Note: the PDK is modified. The flow below ran on ASAP7 with modified .lib files, in which the cells' delays, pin capacitances and power were randomly rescaled. The results are therefore not those of the original ASAP7. The other PDK files (.lef, .gds, wire RC) are unchanged.

<file path="src/rtl/regfile_sb.sv">
// Parametrised register file (R0 = 0) with per-register busy scoreboard and sticky address-error flag.
// Reads are combinational with optional same-cycle write forwarding; writes, busy and addr_err update at the clock edge.
module regfile_sb #(
    parameter int DATA_W = 24,
    parameter int DEPTH  = 8,
    parameter int ADDR_W = 6,
    parameter bit BYPASS = 1'b1
) (
    input  logic              clk,
    input  logic              rst_n,
    input  logic [ADDR_W-1:0] rs1,
    input  logic [ADDR_W-1:0] rs2,
    output logic [DATA_W-1:0] r1,
    output logic [DATA_W-1:0] r2,
    output logic              r1_busy,
    output logic              r2_busy,
    input  logic              RegWrite,
    input  logic [ADDR_W-1:0] rd,
    input  logic [DATA_W-1:0] wdata,
    input  logic              rsv_en,
    input  logic [ADDR_W-1:0] rsv_rd,
    output logic              addr_err
);

    // One extra bit so DEPTH == 2**ADDR_W still compares correctly.
    localparam logic [ADDR_W:0] DEPTH_X = (ADDR_W+1)'(DEPTH);

    function automatic logic in_range(input logic [ADDR_W-1:0] a);
        return ({1'b0, a} < DEPTH_X);
    endfunction

    function automatic logic is_valid(input logic [ADDR_W-1:0] a);
        return (a != '0) && in_range(a);
    endfunction

    logic [DATA_W-1:0] regs_q [1:DEPTH-1];
    logic [DATA_W-1:0] regs_d [1:DEPTH-1];
    logic [DEPTH-1:1]  busy_q;
    logic [DEPTH-1:1]  busy_d;
    logic              addr_err_q;
    logic              addr_err_d;

    logic              wr_hit;
    logic              rsv_hit;
    logic [DATA_W-1:0] r1_raw;
    logic [DATA_W-1:0] r2_raw;
    logic              b1_raw;
    logic              b2_raw;
    logic              fwd1;
    logic              fwd2;
    logic              keep1;
    logic              keep2;

    assign wr_hit  = RegWrite && is_valid(rd);
    assign rsv_hit = rsv_en && is_valid(rsv_rd);

    // A reserve on the same edge as a write keeps the register busy.
    always_comb begin
        regs_d = regs_q;
        busy_d = busy_q;
        for (int i = 1; i < DEPTH; i++) begin
            if (wr_hit && rd == ADDR_W'(i)) begin
                regs_d[i] = wdata;
            end
            if (rsv_hit && rsv_rd == ADDR_W'(i)) begin
                busy_d[i] = 1'b1;
            end else if (wr_hit && rd == ADDR_W'(i)) begin
                busy_d[i] = 1'b0;
            end
        end
        addr_err_d = addr_err_q
                   | (RegWrite && !in_range(rd))
                   | (rsv_en && !in_range(rsv_rd));
    end

    always_ff @(posedge clk) begin
        if (!rst_n) begin
            for (int i = 1; i < DEPTH; i++) begin
                regs_q[i] <= '0;
            end
            busy_q     <= '0;
            addr_err_q <= 1'b0;
        end else begin
            regs_q     <= regs_d;
            busy_q     <= busy_d;
            addr_err_q <= addr_err_d;
        end
    end

    // Null addresses (R0, out of range) match no entry and read as zero / not busy.
    always_comb begin
        r1_raw = '0;
        r2_raw = '0;
        b1_raw = 1'b0;
        b2_raw = 1'b0;
        for (int i = 1; i < DEPTH; i++) begin
            if (rs1 == ADDR_W'(i)) begin
                r1_raw = regs_q[i];
                b1_raw = busy_q[i];
            end
            if (rs2 == ADDR_W'(i)) begin
                r2_raw = regs_q[i];
                b2_raw = busy_q[i];
            end
        end
    end

    assign fwd1  = BYPASS && wr_hit && (rd == rs1);
    assign fwd2  = BYPASS && wr_hit && (rd == rs2);
    assign keep1 = rsv_hit && (rsv_rd == rs1);
    assign keep2 = rsv_hit && (rsv_rd == rs2);

    assign r1       = fwd1 ? wdata : r1_raw;
    assign r2       = fwd2 ? wdata : r2_raw;
    assign r1_busy  = b1_raw && !(fwd1 && !keep1);
    assign r2_busy  = b2_raw && !(fwd2 && !keep2);
    assign addr_err = addr_err_q;

endmodule

</file>
<file path="config.mk">
export PLATFORM = asap7
export DESIGN_NAME = regfile_sb
export DESIGN_NICKNAME = d
export VERILOG_FILES = /design/src/rtl/regfile_sb.sv
export SDC_FILE = /design/constraint.sdc
export NUM_CORES = 1
export LEC_CHECK = 0
export BC_NLDM_LIB_FILES = /design/modified/asap7sc7p5t_AO_RVT_FF_nldm_211120.lib /design/modified/asap7sc7p5t_INVBUF_RVT_FF_nldm_220122.lib /design/modified/asap7sc7p5t_OA_RVT_FF_nldm_211120.lib /design/modified/asap7sc7p5t_SIMPLE_RVT_FF_nldm_211120.lib /design/modified/asap7sc7p5t_SEQ_RVT_FF_nldm_220123.lib
export BUFFER_PORTS_ARGS = -buffer_cell BUFx2_ASAP7_75t_R
export CELL_PAD_IN_SITES_DETAIL_PLACEMENT = 0
export CELL_PAD_IN_SITES_GLOBAL_PLACEMENT = 1
export CORE_MARGIN = 1.2
export CORE_UTILIZATION = 40
export CORNER = BC
export DETAILED_ROUTE_END_ITERATION = 10
export PLACE_DENSITY = 0.67
export RECOVER_POWER = 100
export SYNTH_ARGS = -nofsm -noshare
export SYNTH_HDL_FRONTEND = slang
export SYNTH_SLANG_ARGS = --single-unit
</file>
<file path="constraint.sdc">
# times in ps, capacitances in fF
create_clock -name clk -period 388 [get_ports clk]
set_clock_uncertainty 15 [all_clocks]
set_input_delay 77.6 -clock clk [delete_from_list [all_inputs] [get_ports clk]]
set_output_delay 77.6 -clock clk [all_outputs]
set_load 0.5 [all_outputs]
</file>
<file path="asap7_excerpts/config.mk">
# From asap7/config.mk (excerpt)
# A value set with ?= is a default, which the design's own settings replace.
export DONT_USE_CELLS          = *x1p*_ASAP7* *xp*_ASAP7*
export DONT_USE_CELLS          += SDF* ICG*
export PLACE_DENSITY ?= 0.60
export MIN_ROUTING_LAYER       ?= M2
export MIN_CLK_ROUTING_LAYER   ?= M4
export MAX_ROUTING_LAYER       ?= M7
</file>
<file path="asap7_excerpts/tech.lef">
# From asap7/lef/asap7_tech_1x_201209.lef (excerpt)
LAYER M1
  TYPE ROUTING ;
  DIRECTION VERTICAL ;
  PITCH 0.036 ;
  WIDTH 0.018 ;
END M1
LAYER M2
  TYPE ROUTING ;
  DIRECTION HORIZONTAL ;
  WIDTH 0.018 ;
  PITCH 0.045 0.036 ;
END M2
LAYER M3
  TYPE ROUTING ;
  DIRECTION VERTICAL ;
  PITCH 0.036 ;
  WIDTH 0.018 ;
END M3
LAYER M4
  TYPE ROUTING ;
  DIRECTION HORIZONTAL ;
  PITCH 0.048 ;
  WIDTH 0.024 ;
END M4
LAYER M5
  TYPE ROUTING ;
  DIRECTION VERTICAL ;
  PITCH 0.048 ;
  WIDTH 0.024 ;
END M5
LAYER M6
  TYPE ROUTING ;
  DIRECTION HORIZONTAL ;
  PITCH 0.064 ;
  WIDTH 0.032 ;
END M6
LAYER M7
  TYPE ROUTING ;
  DIRECTION VERTICAL ;
  PITCH 0.064 ;
  WIDTH 0.032 ;
  TYPE ROUTING ;
  DIRECTION VERTICAL ;
END M7
# From asap7/lef/asap7sc7p5t_28_R_1x_220121a.lef (excerpt)
SITE asap7sc7p5t
  CLASS CORE ;
  SIZE 0.054 BY 0.270 ;
END asap7sc7p5t
</file>
<file path="asap7_excerpts/setRC.tcl">
# From asap7/setRC.tcl (excerpt)
# Resistance in kohm and capacitance in fF, per um of wire. Final timing uses extracted values instead.
set_layer_rc -layer M2 -resistance 4.62311E-02 -capacitance 1.84542E-01
set_layer_rc -layer M3 -resistance 3.63251E-02 -capacitance 1.53955E-01
set_layer_rc -layer M4 -resistance 2.03083E-02 -capacitance 1.89434E-01
set_layer_rc -layer M5 -resistance 1.93005E-02 -capacitance 1.71593E-01
set_layer_rc -layer M6 -resistance 1.18619E-02 -capacitance 1.76146E-01
set_layer_rc -layer M7 -resistance 1.25311E-02 -capacitance 1.47030E-01
set_wire_rc -signal -resistance 3.23151E-02 -capacitance 1.73323E-01
set_wire_rc -clock -resistance 5.13971E-02 -capacitance 1.44549E-01
</file>
<file path="asap7_excerpts/modified/cells.lib">
/* Modified .lib (not the original ASAP7 values) */
/* Excerpt of the modified library that the flow read. It holds, for a selection of cell families,
   the type with the most instances after synthesis (run 1). Some cells of the worst setup path
   after synthesis (run 1) are included. Some of that path's arcs have their delay table, with only
   the index points near the path's slews and loads. Where several tables fit an arc's edges, the
   slowest sets its delay; tables that set no delay on this path are left out. The other tables are
   samples, cut to their first index points. Units and nominal conditions, the same in each file,
   are given once. Other cells, attributes and tables are omitted. */
/* /design/modified/asap7sc7p5t_AO_RVT_FF_nldm_211120.lib (modified) */
library (asap7sc7p5t_AO_RVT_FF_nldm_211120) {
  delay_model : table_lookup;
  capacitive_load_unit (1,ff);
  leakage_power_unit : "1pW";
  time_unit : "1ps";
  voltage_unit : "1V";
  nom_voltage : 0.77;
  lu_table_template (delay_template_7x7_x1) {
    variable_1 : input_net_transition;
    variable_2 : total_output_net_capacitance;
  }
  cell (AO221x1_ASAP7_75t_R) {
    area : 0.1458;
    leakage_power () {
      value : 92.3846;
    }
    pin (Y) {
      direction : output;
      function : "(A1 * A2) + (B1 * B2) + (C)";
      max_capacitance : 46.08;
    }
    pin (A1) {
      direction : input;
      capacitance : 0.59257;
    }
    pin (A2) {
      direction : input;
      capacitance : 0.55394;
    }
    pin (B1) {
      direction : input;
      capacitance : 0.644592;
    }
    pin (B2) {
      direction : input;
      capacitance : 0.607472;
    }
    pin (C) {
      direction : input;
      capacitance : 0.603886;
    }
  }
  cell (AOI211x1_ASAP7_75t_R) {
    area : 0.17496;
    pin (Y) {
      direction : output;
      function : "(!A1 * !B * !C) + (!A2 * !B * !C)";
      max_capacitance : 46.08;
      timing () {
        related_pin : "A2";
        timing_sense : negative_unate;
        timing_type : combinational;
        cell_fall (delay_template_7x7_x1) {
          index_1 ("10, 20");
          index_2 ("1.44, 2.88, 5.76");
          values ( \
            "20.8441, 28.4361, 43.6362", \
            "24.6857, 32.442, 47.4824" \
          );
        }
      }
    }
    pin (A1) {
      direction : input;
      capacitance : 1.03482;
    }
    pin (A2) {
      direction : input;
      capacitance : 1.12661;
    }
    pin (B) {
      direction : input;
      capacitance : 1.10183;
    }
    pin (C) {
      direction : input;
      capacitance : 1.19744;
    }
  }
  cell (AOI22x1_ASAP7_75t_R) {
    area : 0.1458;
    pin (Y) {
      direction : output;
      function : "(!A1 * !B1) + (!A1 * !B2) + (!A2 * !B1) + (!A2 * !B2)";
      max_capacitance : 46.08;
      timing () {
        related_pin : "B2";
        timing_sense : negative_unate;
        timing_type : combinational;
        when : "(!A1 * !A2 * B1)";
        cell_fall (delay_template_7x7_x1) {
          index_1 ("5, 10, 20");
          index_2 ("0.72, 1.44");
          values ( \
            "9.68781, 11.6337", \
            "11.593, 13.5408", \
            "14.5802, 16.9723" \
          );
        }
      }
    }
    pin (A1) {
      direction : input;
      capacitance : 1.35477;
    }
    pin (A2) {
      direction : input;
      capacitance : 1.5085;
    }
    pin (B1) {
      direction : input;
      capacitance : 1.2466;
    }
    pin (B2) {
      direction : input;
      capacitance : 1.41087;
    }
  }
}
/* /design/modified/asap7sc7p5t_INVBUF_RVT_FF_nldm_220122.lib (modified) */
library (asap7sc7p5t_INVBUF_RVT_FF_nldm_211120) {
  lu_table_template (delay_template_7x7_x1) {
    variable_1 : input_net_transition;
    variable_2 : total_output_net_capacitance;
  }
  cell (BUFx2_ASAP7_75t_R) {
    area : 0.0729;
    leakage_power () {
      value : 161.78;
    }
    pin (Y) {
      direction : output;
      function : "A";
      max_capacitance : 92.16;
    }
    pin (A) {
      direction : input;
      capacitance : 0.455863;
    }
  }
  cell (BUFx3_ASAP7_75t_R) {
    area : 0.08748;
    pin (Y) {
      direction : output;
      function : "A";
      max_capacitance : 92.16;
      timing () {
        related_pin : "A";
        timing_sense : positive_unate;
        timing_type : combinational;
        cell_rise (delay_template_7x7_x1) {
          index_1 ("40, 80");
          index_2 ("5.76, 11.52");
          values ( \
            "26.9478, 32.9469", \
            "32.3332, 38.3552" \
          );
        }
        cell_fall (delay_template_7x7_x1) {
          index_1 ("5, 10, 20");
          index_2 ("2.88, 5.76");
          values ( \
            "15.44, 18.4824", \
            "17.2489, 20.2836", \
            "20.6991, 23.7395" \
          );
        }
      }
    }
    pin (A) {
      direction : input;
      capacitance : 0.547875;
    }
  }
  cell (INVx1_ASAP7_75t_R) {
    area : 0.04374;
    leakage_power () {
      value : 69.7987;
    }
    pin (Y) {
      direction : output;
      function : "!A";
      max_capacitance : 46.08;
      timing () {
        related_pin : "A";
        timing_sense : negative_unate;
        timing_type : combinational;
        cell_rise (delay_template_7x7_x1) {
          index_1 ("5, 10");
          index_2 ("0.72, 1.44");
          values ( \
            "7.51617, 10.3741", \
            "9.65508, 12.8077" \
          );
        }
      }
    }
    pin (A) {
      direction : input;
      capacitance : 0.581159;
    }
  }
}
/* /design/modified/asap7sc7p5t_OA_RVT_FF_nldm_211120.lib (modified) */
library (asap7sc7p5t_OA_RVT_FF_nldm_211120) {
  lu_table_template (delay_template_7x7_x1) {
    variable_1 : input_net_transition;
    variable_2 : total_output_net_capacitance;
  }
  power_lut_template (power_template_7x7_x1) {
    variable_1 : input_transition_time;
    variable_2 : total_output_net_capacitance;
  }
  cell (OA211x2_ASAP7_75t_R) {
    area : 0.11664;
    leakage_power () {
      value : 232.924;
    }
    pin (Y) {
      direction : output;
      function : "(A1 * B * C) + (A2 * B * C)";
      max_capacitance : 92.16;
      timing () {
        related_pin : "A1";
        timing_sense : positive_unate;
        timing_type : combinational;
        cell_rise (delay_template_7x7_x1) {
          index_1 ("5, 10");
          index_2 ("1.44, 2.88, 5.76");
          values ( \
            "28.8449, 33.1428, 40.2413", \
            "30.9603, 35.1156, 42.2482" \
          );
        }
      }
      internal_power () {
        related_pin : "C";
        when : "(!A1 * A2 * B)";
        rise_power (power_template_7x7_x1) {
          index_1 ("5, 10, 20");
          index_2 ("1.44, 2.88");
          values ( \
            "0.304757, 0.312724", \
            "0.301931, 0.309629", \
            "0.298423, 0.304926" \
          );
        }
      }
    }
    pin (A1) {
      direction : input;
      capacitance : 0.519519;
    }
    pin (A2) {
      direction : input;
      capacitance : 0.547602;
    }
    pin (B) {
      direction : input;
      capacitance : 0.419536;
    }
    pin (C) {
      direction : input;
      capacitance : 0.429371;
    }
  }
}
/* /design/modified/asap7sc7p5t_SIMPLE_RVT_FF_nldm_211120.lib (modified) */
library (asap7sc7p5t_SIMPLE_RVT_FF_nldm_250407) {
  lu_table_template (delay_template_7x7) {
    variable_1 : input_net_transition;
    variable_2 : total_output_net_capacitance;
  }
  power_lut_template (power_template_7x7) {
    variable_1 : input_transition_time;
    variable_2 : total_output_net_capacitance;
  }
  cell (AND3x1_ASAP7_75t_R) {
    area : 0.08748;
    pin (Y) {
      direction : output;
      function : "(A * B * C)";
      max_capacitance : 46.08;
      timing () {
        related_pin : "A";
        timing_sense : positive_unate;
        timing_type : combinational;
        cell_rise (delay_template_7x7) {
          index_1 ("10, 20, 40");
          index_2 ("0.72, 1.44");
          values ( \
            "16.7933, 19.3071", \
            "19.2512, 21.7781", \
            "22.562, 25.1143" \
          );
        }
      }
    }
    pin (A) {
      direction : input;
      capacitance : 0.692521;
    }
    pin (B) {
      direction : input;
      capacitance : 0.649194;
    }
    pin (C) {
      direction : input;
      capacitance : 0.684142;
    }
  }
  cell (AND4x1_ASAP7_75t_R) {
    area : 0.10206;
    cell_leakage_power : 88.231;
    leakage_power () {
      value : 88.231;
    }
    pin (Y) {
      direction : output;
      function : "(A * B * C * D)";
      max_capacitance : 46.08;
    }
    pin (A) {
      direction : input;
      capacitance : 0.697045;
    }
    pin (B) {
      direction : input;
      capacitance : 0.650691;
    }
    pin (C) {
      direction : input;
      capacitance : 0.648838;
    }
    pin (D) {
      direction : input;
      capacitance : 0.667859;
    }
  }
  cell (NAND2x1_ASAP7_75t_R) {
    area : 0.08748;
    cell_leakage_power : 121.218;
    leakage_power () {
      value : 121.218;
    }
    pin (Y) {
      direction : output;
      function : "(!A) + (!B)";
      max_capacitance : 46.08;
      internal_power () {
        related_pin : "B";
        rise_power (power_template_7x7) {
          index_1 ("5, 10");
          index_2 ("0.72, 1.44");
          values ( \
            "0.3082, 0.336963", \
            "0.281097, 0.306051" \
          );
        }
      }
    }
    pin (A) {
      direction : input;
      capacitance : 1.14372;
    }
    pin (B) {
      direction : input;
      capacitance : 1.14538;
    }
  }
  cell (NAND3x2_ASAP7_75t_R) {
    area : 0.2916;
    pin (Y) {
      direction : output;
      function : "(!A) + (!B) + (!C)";
      max_capacitance : 92.16;
      timing () {
        related_pin : "A";
        timing_sense : negative_unate;
        timing_type : combinational;
        cell_rise (delay_template_7x7) {
          index_1 ("40, 80");
          index_2 ("2.88, 5.76, 11.52");
          values ( \
            "20.635, 26.9583, 36.9995", \
            "27.885, 36.1777, 49.2717" \
          );
        }
      }
    }
    pin (A) {
      direction : input;
      capacitance : 3.06457;
    }
    pin (B) {
      direction : input;
      capacitance : 2.9902;
    }
    pin (C) {
      direction : input;
      capacitance : 2.77434;
    }
  }
  cell (NOR2x1_ASAP7_75t_R) {
    area : 0.08748;
    cell_leakage_power : 62.8459;
    leakage_power () {
      value : 62.8459;
    }
    pin (Y) {
      direction : output;
      function : "(!A * !B)";
      max_capacitance : 46.08;
      timing () {
        related_pin : "B";
        timing_sense : negative_unate;
        timing_type : combinational;
        cell_rise (delay_template_7x7) {
          index_1 ("10, 20");
          index_2 ("0.72, 1.44, 2.88");
          values ( \
            "7.7918, 9.99591, 14.0404", \
            "9.66588, 12.6166, 17.3505" \
          );
        }
      }
    }
    pin (A) {
      direction : input;
      capacitance : 1.01318;
    }
    pin (B) {
      direction : input;
      capacitance : 1.0269;
    }
  }
  cell (OR4x1_ASAP7_75t_R) {
    area : 0.10206;
    cell_leakage_power : 131.8;
    leakage_power () {
      value : 131.8;
    }
    pin (Y) {
      direction : output;
      function : "(A) + (B) + (C) + (D)";
      max_capacitance : 46.08;
      timing () {
        related_pin : "A";
        timing_sense : positive_unate;
        timing_type : combinational;
        cell_rise (delay_template_7x7) {
          index_1 ("5, 10, 20");
          index_2 ("0.72, 1.44, 2.88");
          values ( \
            "9.36426, 11.2977, 14.9238", \
            "10.7023, 12.638, 16.2747", \
            "12.5466, 14.521, 18.1887" \
          );
        }
      }
    }
    pin (A) {
      direction : input;
      capacitance : 0.499267;
    }
    pin (B) {
      direction : input;
      capacitance : 0.46637;
    }
    pin (C) {
      direction : input;
      capacitance : 0.465374;
    }
    pin (D) {
      direction : input;
      capacitance : 0.479137;
    }
  }
  cell (XNOR2x2_ASAP7_75t_R) {
    area : 0.16038;
    cell_leakage_power : 196.044;
    leakage_power () {
      value : 196.044;
    }
    pin (Y) {
      direction : output;
      function : "(A * B) + (!A * !B)";
      max_capacitance : 92.16;
      timing () {
        related_pin : "A";
        timing_sense : non_unate;
        timing_type : combinational;
        cell_rise (delay_template_7x7) {
          index_1 ("5, 10, 20");
          index_2 ("1.44, 2.88, 5.76");
          values ( \
            "16.5882, 18.4022, 21.6588", \
            "17.5126, 19.3308, 22.5842", \
            "19.1303, 20.9462, 24.208" \
          );
        }
      }
    }
    pin (A) {
      direction : input;
      capacitance : 1.07142;
    }
    pin (B) {
      direction : input;
      capacitance : 1.0042;
    }
  }
}
/* /design/modified/asap7sc7p5t_SEQ_RVT_FF_nldm_220123.lib (modified) */
library (asap7sc7p5t_SEQ_RVT_FF_nldm_220123) {
  lu_table_template (delay_template_7x7) {
    variable_1 : input_net_transition;
    variable_2 : total_output_net_capacitance;
  }
  power_lut_template (passive_power_template_7x1) {
    variable_1 : input_transition_time;
  }
  cell (DFFHQNx1_ASAP7_75t_R) {
    area : 0.2916;
    leakage_power () {
      value : 171.796;
    }
    pin (QN) {
      direction : output;
      function : "IQN";
      max_capacitance : 46.08;
      timing () {
        related_pin : "CLK";
        timing_sense : non_unate;
        timing_type : rising_edge;
        cell_rise (delay_template_7x7) {
          index_1 ("5, 10, 20");
          index_2 ("0.72, 1.44, 2.88");
          values ( \
            "36.4553, 40.0531, 45.9355", \
            "38.154, 41.7088, 47.598", \
            "40.923, 44.523, 50.4044" \
          );
        }
      }
    }
    pin (CLK) {
      direction : input;
      capacitance : 0.51157;
      internal_power () {
        when : "(!D * !QN)";
        fall_power (passive_power_template_7x1) {
          index_1 ("5, 10, 20");
          values ( \
            "0.788333, 0.78197, 0.776306" \
          );
        }
      }
    }
    pin (D) {
      direction : input;
      capacitance : 0.608923;
    }
    ff (IQN,IQNN) {
      clocked_on : "CLK";
      next_state : "!D";
    }
  }
}
</file>
The following results are with the modified .lib, not the original.
* Use of the excerpt's cells after synthesis (run 1)
Instances and area:
- DFFHQNx1 | count 176, area 51.322 µm²
- NAND2x1 | count 171, area 14.959 µm²
- OA211x2 | count 169, area 19.712 µm²
- INVx1 | count 116, area 5.074 µm²
- BUFx2 | count 115, area 8.384 µm²
- OR4x1 | count 32, area 3.266 µm²
- AND4x1 | count 29, area 2.960 µm²
- AND3x1 | count 24, area 2.100 µm²
- BUFx3 | count 23, area 2.012 µm²
- AO221x1 | count 22, area 3.208 µm²
- AOI22x1 | count 22, area 3.208 µm²
- XNOR2x2 | count 12, area 1.925 µm²
- NOR2x1 | count 4, area 0.350 µm²
- NAND3x2 | count 1, area 0.292 µm²
- AOI211x1 | count 1, area 0.175 µm²
- types not in the excerpt (19) | count 220, area 29.685 µm²
- all cells | count 1137, area 148.629 µm²

* Cell delays on the worst setup path before layout (run 1)
Ideal clock, no wire load.
Start of the path: kind input-to-output, input arrival 77.6 ps
Arc by arc:
- BUFx3 | pins A -> Y, edges fall -> fall, input transition 0.0 ps, fanout 7, load capacitance 4.98 fF, cell delay 15.9 ps
- NOR2x1 | pins B -> Y, edges fall -> rise, input transition 12.9 ps, fanout 1, load capacitance 1.11 fF, cell delay 9.6 ps
- AOI211x1 | pins A2 -> Y, edges rise -> fall, input transition 12.4 ps, fanout 3, load capacitance 5.26 fF, cell delay 41.9 ps
- NAND3x2 | pins A -> Y, edges fall -> rise, input transition 73.2 ps, fanout 8, load capacitance 8.03 fF, cell delay 39.6 ps
- BUFx3 | pins A -> Y, edges rise -> rise, input transition 46.7 ps, fanout 10, load capacitance 6.92 fF, cell delay 29.1 ps
- AND3x1 | pins A -> Y, edges rise -> rise, input transition 19.9 ps, fanout 1, load capacitance 1.39 fF, cell delay 21.6 ps
- AOI22x1 | pins B2 -> Y, edges rise -> fall, input transition 12.8 ps, fanout 1, load capacitance 0.50 fF, cell delay 11.8 ps
At the end point: arrival 247.1 ps, data required time 295.4 ps, path slack 48.3 ps

The following results are with the modified .lib, not the original.
==> metrics, run 1 <==
status=complete, no violations; Max Transition Viols Final=0; Max VDD drop=0.00298 V; DR pass1 iterations=4; CP endpoint kind=output port; arrival time at the worst endpoint=287 ps; pwr dens=8840 nW/um^2; class of the worst hold path=input pin to register; largest net degree at the start of global routing=74; Syn Std Cell Area=149 um^2; Final Critical Period=379 ps; # setup viols final=0; Setup TNS=0 ps; TritonCTS Sinks=176; Leak Pwr=0.180 uW; sequential element share of the synthesized area=34.5%; post-route ant nets=0; Core Util, Final=44.2%; Syn Inst Count=1,137; WL final=4.19 mm; DR WL M3=1.96 mm; DIE AREA=470 um^2; Layout area overhead=7.99%; CTS clk-pin slew, worst paths=19 ps; Most common cell on crit path=BUFx2; H-tree depth=4; Main synth FF type=DFFHQNx1; critical-path cell list=BUFx2 -> INVx1 -> AOI211x1 -> BUFx3 -> AND3x1 -> BUFx6f -> OR3x1 -> OA22x2 -> BUFx2; filler instances=1,841; Unique masters post-synth=34; CTS tree=done; most common cell in the netlist=DFFHQNx1; most common library cells after synthesis=176 x DFFHQNx1, 171 x NAND2x1, 169 x OA211x2, 116 x INVx1, 115 x BUFx2; root buf cell=BUFx4; slowest stage delay, CP=37 ps; Startpoint Class=input pin; DR DRC count=0; DR WL/cell=3.17 um; Max-Cap Viols=0; FMAX=2640 MHz; total global routing overflow=0; Post-DP HPWL=2.65 mm; proportion of netlist area held by the largest area contributor=34.5%; Crit. Startpoint=rd[1]; post-route clock period utilization=97.7%; share of cells above drive strength 1=42.0%; Die X-Extent=21.7 um; Vias=11,700; total global-route track usage=10.5%; fin nets=1,220; core footprint=363 um^2; n_diodes=0; Buffers on Ports=102; final hold violations=0; M4 WL=406 um; total power=1420 uW; post-synthesis net count=1,189; average size of a mapped cell=0.131 um^2; Slew headroom=24.3%; CP max stage cell=AOI211x1; WL M2=1.71 mm; drt first-iter violations=253; RSZ-0062 raised after global routing=false; num rows=70; Setup Buffers After CTS=0; Yosys top cell by area=DFFHQNx1; Die Ht=21.7 um; cts repair resizes=0; IO Pins=103; Hold Crit Start=wdata[8]; fin cells=1,321; Final Wtd Congestion=0.554; Min Hold Slack=34.9 ps; CTS Hold Bufs=0; initial core utilization=40.9%; first-pass GRT wire length=6.19 mm; Post-synth ARST share=0%; data required time of the critical path=295 ps; Num CTS Buffers=17; Critical Path Fanout Max=25; Via density=8.85; #FFs+latches synth=176; vias in the first global route=10,200; Crit Path Class=input pin to output port; clock tree buffer depth=2; worst-margin pin slew=242 ps; Placed Cells=1,288; Synth area leaders=DFFHQNx1 35%, OA211x2 13%, NAND2x1 10%, BUFx2 5.6%, OA22x2 5.4%; Worst R2R Start=regs_q[39]; Clk Latency, worst-skew pair=67 ps; warnings from Yosys=1
## placed cells by master (no fill, tap or decap), types with 2 or more instances in the layout
cell and n:
INVx1 116, OR4x1 32, OA21x2 24, AND2x2 10
INVx5 5, OA22x2 55, NOR3x1 2, AND3x1 24
AND4x1 29, AOI21x1 4, NOR2x1 4, NAND2x1 171
OAI22x1 48, AO22x1 2, OA222x2 24, NAND3x1 2
OR3x1 16, BUFx2 112, OR5x1 4, BUFx6f 15
OA211x2 169, AOI22x1 22, AO32x1 8, BUFx10 16
BUFx3 28, OR2x2 4, CKINVDCx5p33 3, BUFx16f 2
INVx6 3, XNOR2x2 12, AO221x1 22, DFFHQNx1 176
XOR2x2 9
## state kept, by name (all words and copies together), names as in the netlist
name	cells
regs_q	168
busy_q	7
addr_err	1
## worst max-delay path: cells and delay by family
kind | cells | cell delay, ps
buffers and inverters | 5 | 101
and+or+nand+nor | 2 | 35
AOI/OAI and AO/OA | 2 | 68
## final cells by class
class | count | area (um^2) | area share, %
Clock inverter | 12 | 2.14 | 1.34
Sequential cell | 176 | 51.3 | 32.0
Tap cell | 140 | 4.08 | 2.54
Clock buffer | 20 | 4.16 | 2.59
Timing Repair Buffer | 155 | 12.8 | 7.96
Inverter | 117 | 5.18 | 3.22
Multi-Input combinational cell | 701 | 80.9 | 50.4
## layer usage
layer  part of all wire [%]  GRT usage, %  vias to the layer above
M4                      9.7          3.12                       96
M1                        -             -                     4212
M3                       47          20.3                      762
M7                        0             0                        -
M6                    0.072             0                        0
M2                       41          25.5                     6619
M5                      2.5          2.21                        2
## power by group
part           internal, uW  switching (uW)  total (uW)  leakage (uW)
clock network           275             290         565       0.00970
registers               746            5.66         751        0.0331
logic                  42.7            60.2         103         0.137
## metrics by stage
step | setup slack [ps] | area (um^2)
floorplan | 48.3 | 149
global route | 1.19 | 161
finish | 8.78 | 161
CTS | 10.3 | 161
detailed placement | 11.1 | 155
global placement | 12.5 | 155
## cell families after synthesis
family / Yosys count / share of synthesized area [%]
DFF: 176 / 34.5
and+or+nand+nor: 299 / 18.6
xor gates and xnor gates: 21 / 2.27
buffers and inverters: 260 / 11.1
AOI/OAI and AO/OA: 381 / 33.5
## worst paths after layout
| kind | to | cells after the start | slack, ps |
|---|---|---|---|
| worst max register to register | regs_q[39] | 2 | 259 |
| worst max-delay path | r1[18] | 9 | 9 |
| worst min register to register | addr_err | 2 | 45 |
| worst min-delay path | regs_q[152] | 2 | 35 |
No activity file was read; power rests on OpenSTA's default activity.
==> inputs of run 2 (changes only) <==
- ABC_AREA: not set -> 1
- PLACE_DENSITY: 0.67 -> 0.66
The following results are with the modified .lib, not the original.
==> run 2 against run 1 <==
  * Global-route usage shrank 0.21 points
  * Routed wire length grew 38%
  * Cell area grew 45%
  * Via count grew 35%
==> metrics, run 2 <==
fin nets=1,929 (+58%); cts repair resizes=0 (unchanged); Syn Std Cell Area=224 um^2 (+50%); data required time of the critical path=295 ps (about the same); Crit Path Class=input pin to output port; max FFs per register=168 (unchanged); WL M2=2.45 mm (+43%); Min Hold Slack=28.8 ps (-6.13 ps); CP endpoint kind=output port; # setup viols final=0 (unchanged); #FFs+latches synth=176 (unchanged); Core Util, Final=42.1% (-2.1 points); Slew headroom=19.0% (-5.3 points); Num CTS Buffers=17 (unchanged); final setup margin=15.0 ps (+6.20 ps); Hold Crit Start=rsv_rd[1]; hold depth=3 (+1); cell family with most CP delay=simple AND/OR/NAND/NOR gates; Startpoint Class=input pin; dpl ws=25.8 ps (+14.7 ps); RSZ-0062 raised after global routing=false; core footprint=554 um^2 (+53%); initial core utilization=40.3% (-0.56 points); first-pass GRT wire length=8.47 mm (+37%); R2R cell count=3 (+1); critical-path cell list=BUFx2 -> NOR2x2 -> NAND2x2 -> BUFx4f -> NOR3x1 -> OR4x1 -> NOR2x1 -> NOR2x1 -> BUFx2; Syn Inst Count=1,866 (+64%); CP max stage cell=BUFx4f; slowest stage delay, CP=36 ps (about the same); clock tree buffer depth=2 (unchanged); num rows=87 (+24%); most frequent cells in the layout=323 x NOR2x1, 196 x AND2x2, 189 x INVx1; most common library cells after synthesis=322 x NOR2x1, 196 x AND2x2, 188 x INVx1, 176 x DFFHQNx1, 145 x OAI21x1; CTS tree=done; sequential element share of the synthesized area=22.9% (-12 points); average size of a mapped cell=0.120 um^2 (-8.3%); DR WL M3=2.72 mm (+39%); status=complete, no violations; post-route clock period utilization=96.1% (-1.6 points); vias in the first global route=14,400 (+41%); FF-to-FF setup slack=262 ps (+2 ps); share of cells above drive strength 1=25.8% (-16 points); CTS clk-pin slew, worst paths=12 ps (-6 ps); most common cell in the netlist=NOR2x1; Main synth FF type=DFFHQNx1; class of the worst hold path=input pin to register; Final Wtd Congestion=0.560 (+1.0%); largest register by flop count=regs_q; warnings from Yosys=1 (unchanged); Via density=7.63 (-14%); Post-DP HPWL=3.98 mm (+50%); drt first-iter violations=190 (-25%); DR DRC count=0 (unchanged); total global routing overflow=0 (unchanged); final hold violations=0 (unchanged); Max-Cap Viols=0 (unchanged); commonest non-fill, non-tap cell in the layout=NOR2x1; Min-Delay Endpoint=busy_q[5]; IO Pins=103 (unchanged); Clk Latency, worst-skew pair=65 ps (-2 ps); TritonCTS Sinks=176 (unchanged); post-synthesis net count=1,918 (+61%); H-tree depth=4 (unchanged); Leak Pwr=0.221 uW (+23%); Vias=15,700 (+35%); pwr dens=7530 nW/um^2 (-15%); Die Ht=26.0 um (+20%); proportion of netlist area held by the largest area contributor=22.9% (-12 points); Die X-Extent=26.0 um (+20%); post-route ant nets=0 (unchanged); Post-synth ARST share=0% (unchanged); Setup TNS=0 ps (unchanged); Buffers on Ports=102 (unchanged); WL final=5.78 mm (+38%); uppermost layer routed=M5; arrival time at the worst endpoint=280 ps (-6 ps); DR WL/cell=2.80 um (-12%); total global-route track usage=10.3% (-0.21 points); M4 WL=503 um (+24%); Max Transition Viols Final=0 (unchanged); worst reg2reg path endpoint=regs_q[89]; Final Critical Period=373 ps (-6.20 ps); DIE AREA=678 um^2 (+44%); n_diodes=0 (unchanged); Yosys top cell by area=DFFHQNx1; Max VDD drop=0.00384 V (+29%); CTS Hold Bufs=0 (unchanged); largest net degree at the start of global routing=51 (-31%); Bufs and invs on worst path=3 (-2); FMAX=2680 MHz (+1.7%); Unique masters post-synth=32 (-5.9%); Layout area overhead=4.34%; WP depth=9 (unchanged); DR pass1 iterations=6 (+2); Setup Buffers After CTS=0 (unchanged); root buf cell=BUFx8; Synth area leaders=DFFHQNx1 23%, NOR2x1 13%, AND2x2 7.7%, NOR3x1 7.6%, OAI21x1 7.6%; Worst R2R Start=regs_q[89]; Critical Path Fanout Max=16 (-36%); worst-margin pin slew=259 ps (+17.0 ps)
## run 2: cell types whose count changed in the layout (fill, tap and decap cells not counted), moves of 99 or more
cell and delta:
OA211x2 -169, NOR3x1 +103, NAND3x1 +99, OAI21x1 +144
AND2x2 +186, NOR2x1 +319
## run 2: worst min-delay path, cell delays in order
cell	delay [ps]
BUFx2	17
OR5x1	16
AOI21x1	9
## run 2: power by group
group | switching (uW) | internal [uW]
logic | 166 | 88.7
clock network | 312 | 439
registers | 3.65 | 748
## run 2: per-stage QoR
step                      area [um^2]  power (uW)  cells
after floorplan                   224         986   1866
after global placement            227        1020   2032
after detailed placement          227        1020   2032
after CTS                         235        1760   2064
after global routing              233        1800   2064
final                             233        1760   2064
## run 2: cell type report
type                       instances  area [um^2]
fill                            2831          321
multi-input combinational       1307          145
sequential                       176         51.3
timing repair buffer             180         16.0
inverter                         195         8.69
clock buffer                      23         6.82
tap                              174         5.07
clock inverter                     9        0.919
## run 2: kinds of logic after synthesis
| family | share of synthesized area [%] |
|---|---|
| XOR/XNOR | 1.51 |
| flip-flops | 22.9 |
| AND/OR/NAND/NOR | 53.1 |
| buffers and inverters | 12.5 |
| AO/OA/AOI/OAI | 9.95 |
## run 2: worst max path at each step
stage | startpoint | to
finish | rs2[4] | r2_busy
global route | rs1[2] | r1[15]
CTS | rs1[2] | r1[22]
detailed placement | rs1[2] | r1[22]
global placement | rs1[2] | r1[22]
floorplan | rs2[2] | r2[12]
## run 2: layer usage
metal / up-vias / track usage, %
M5: 0 / 1.82
M3: 786 / 20.2
M2: 8808 / 25.0
M4: 98 / 3.09
M6: 0 / 0
M7: - / 0
M1: 6057 / -
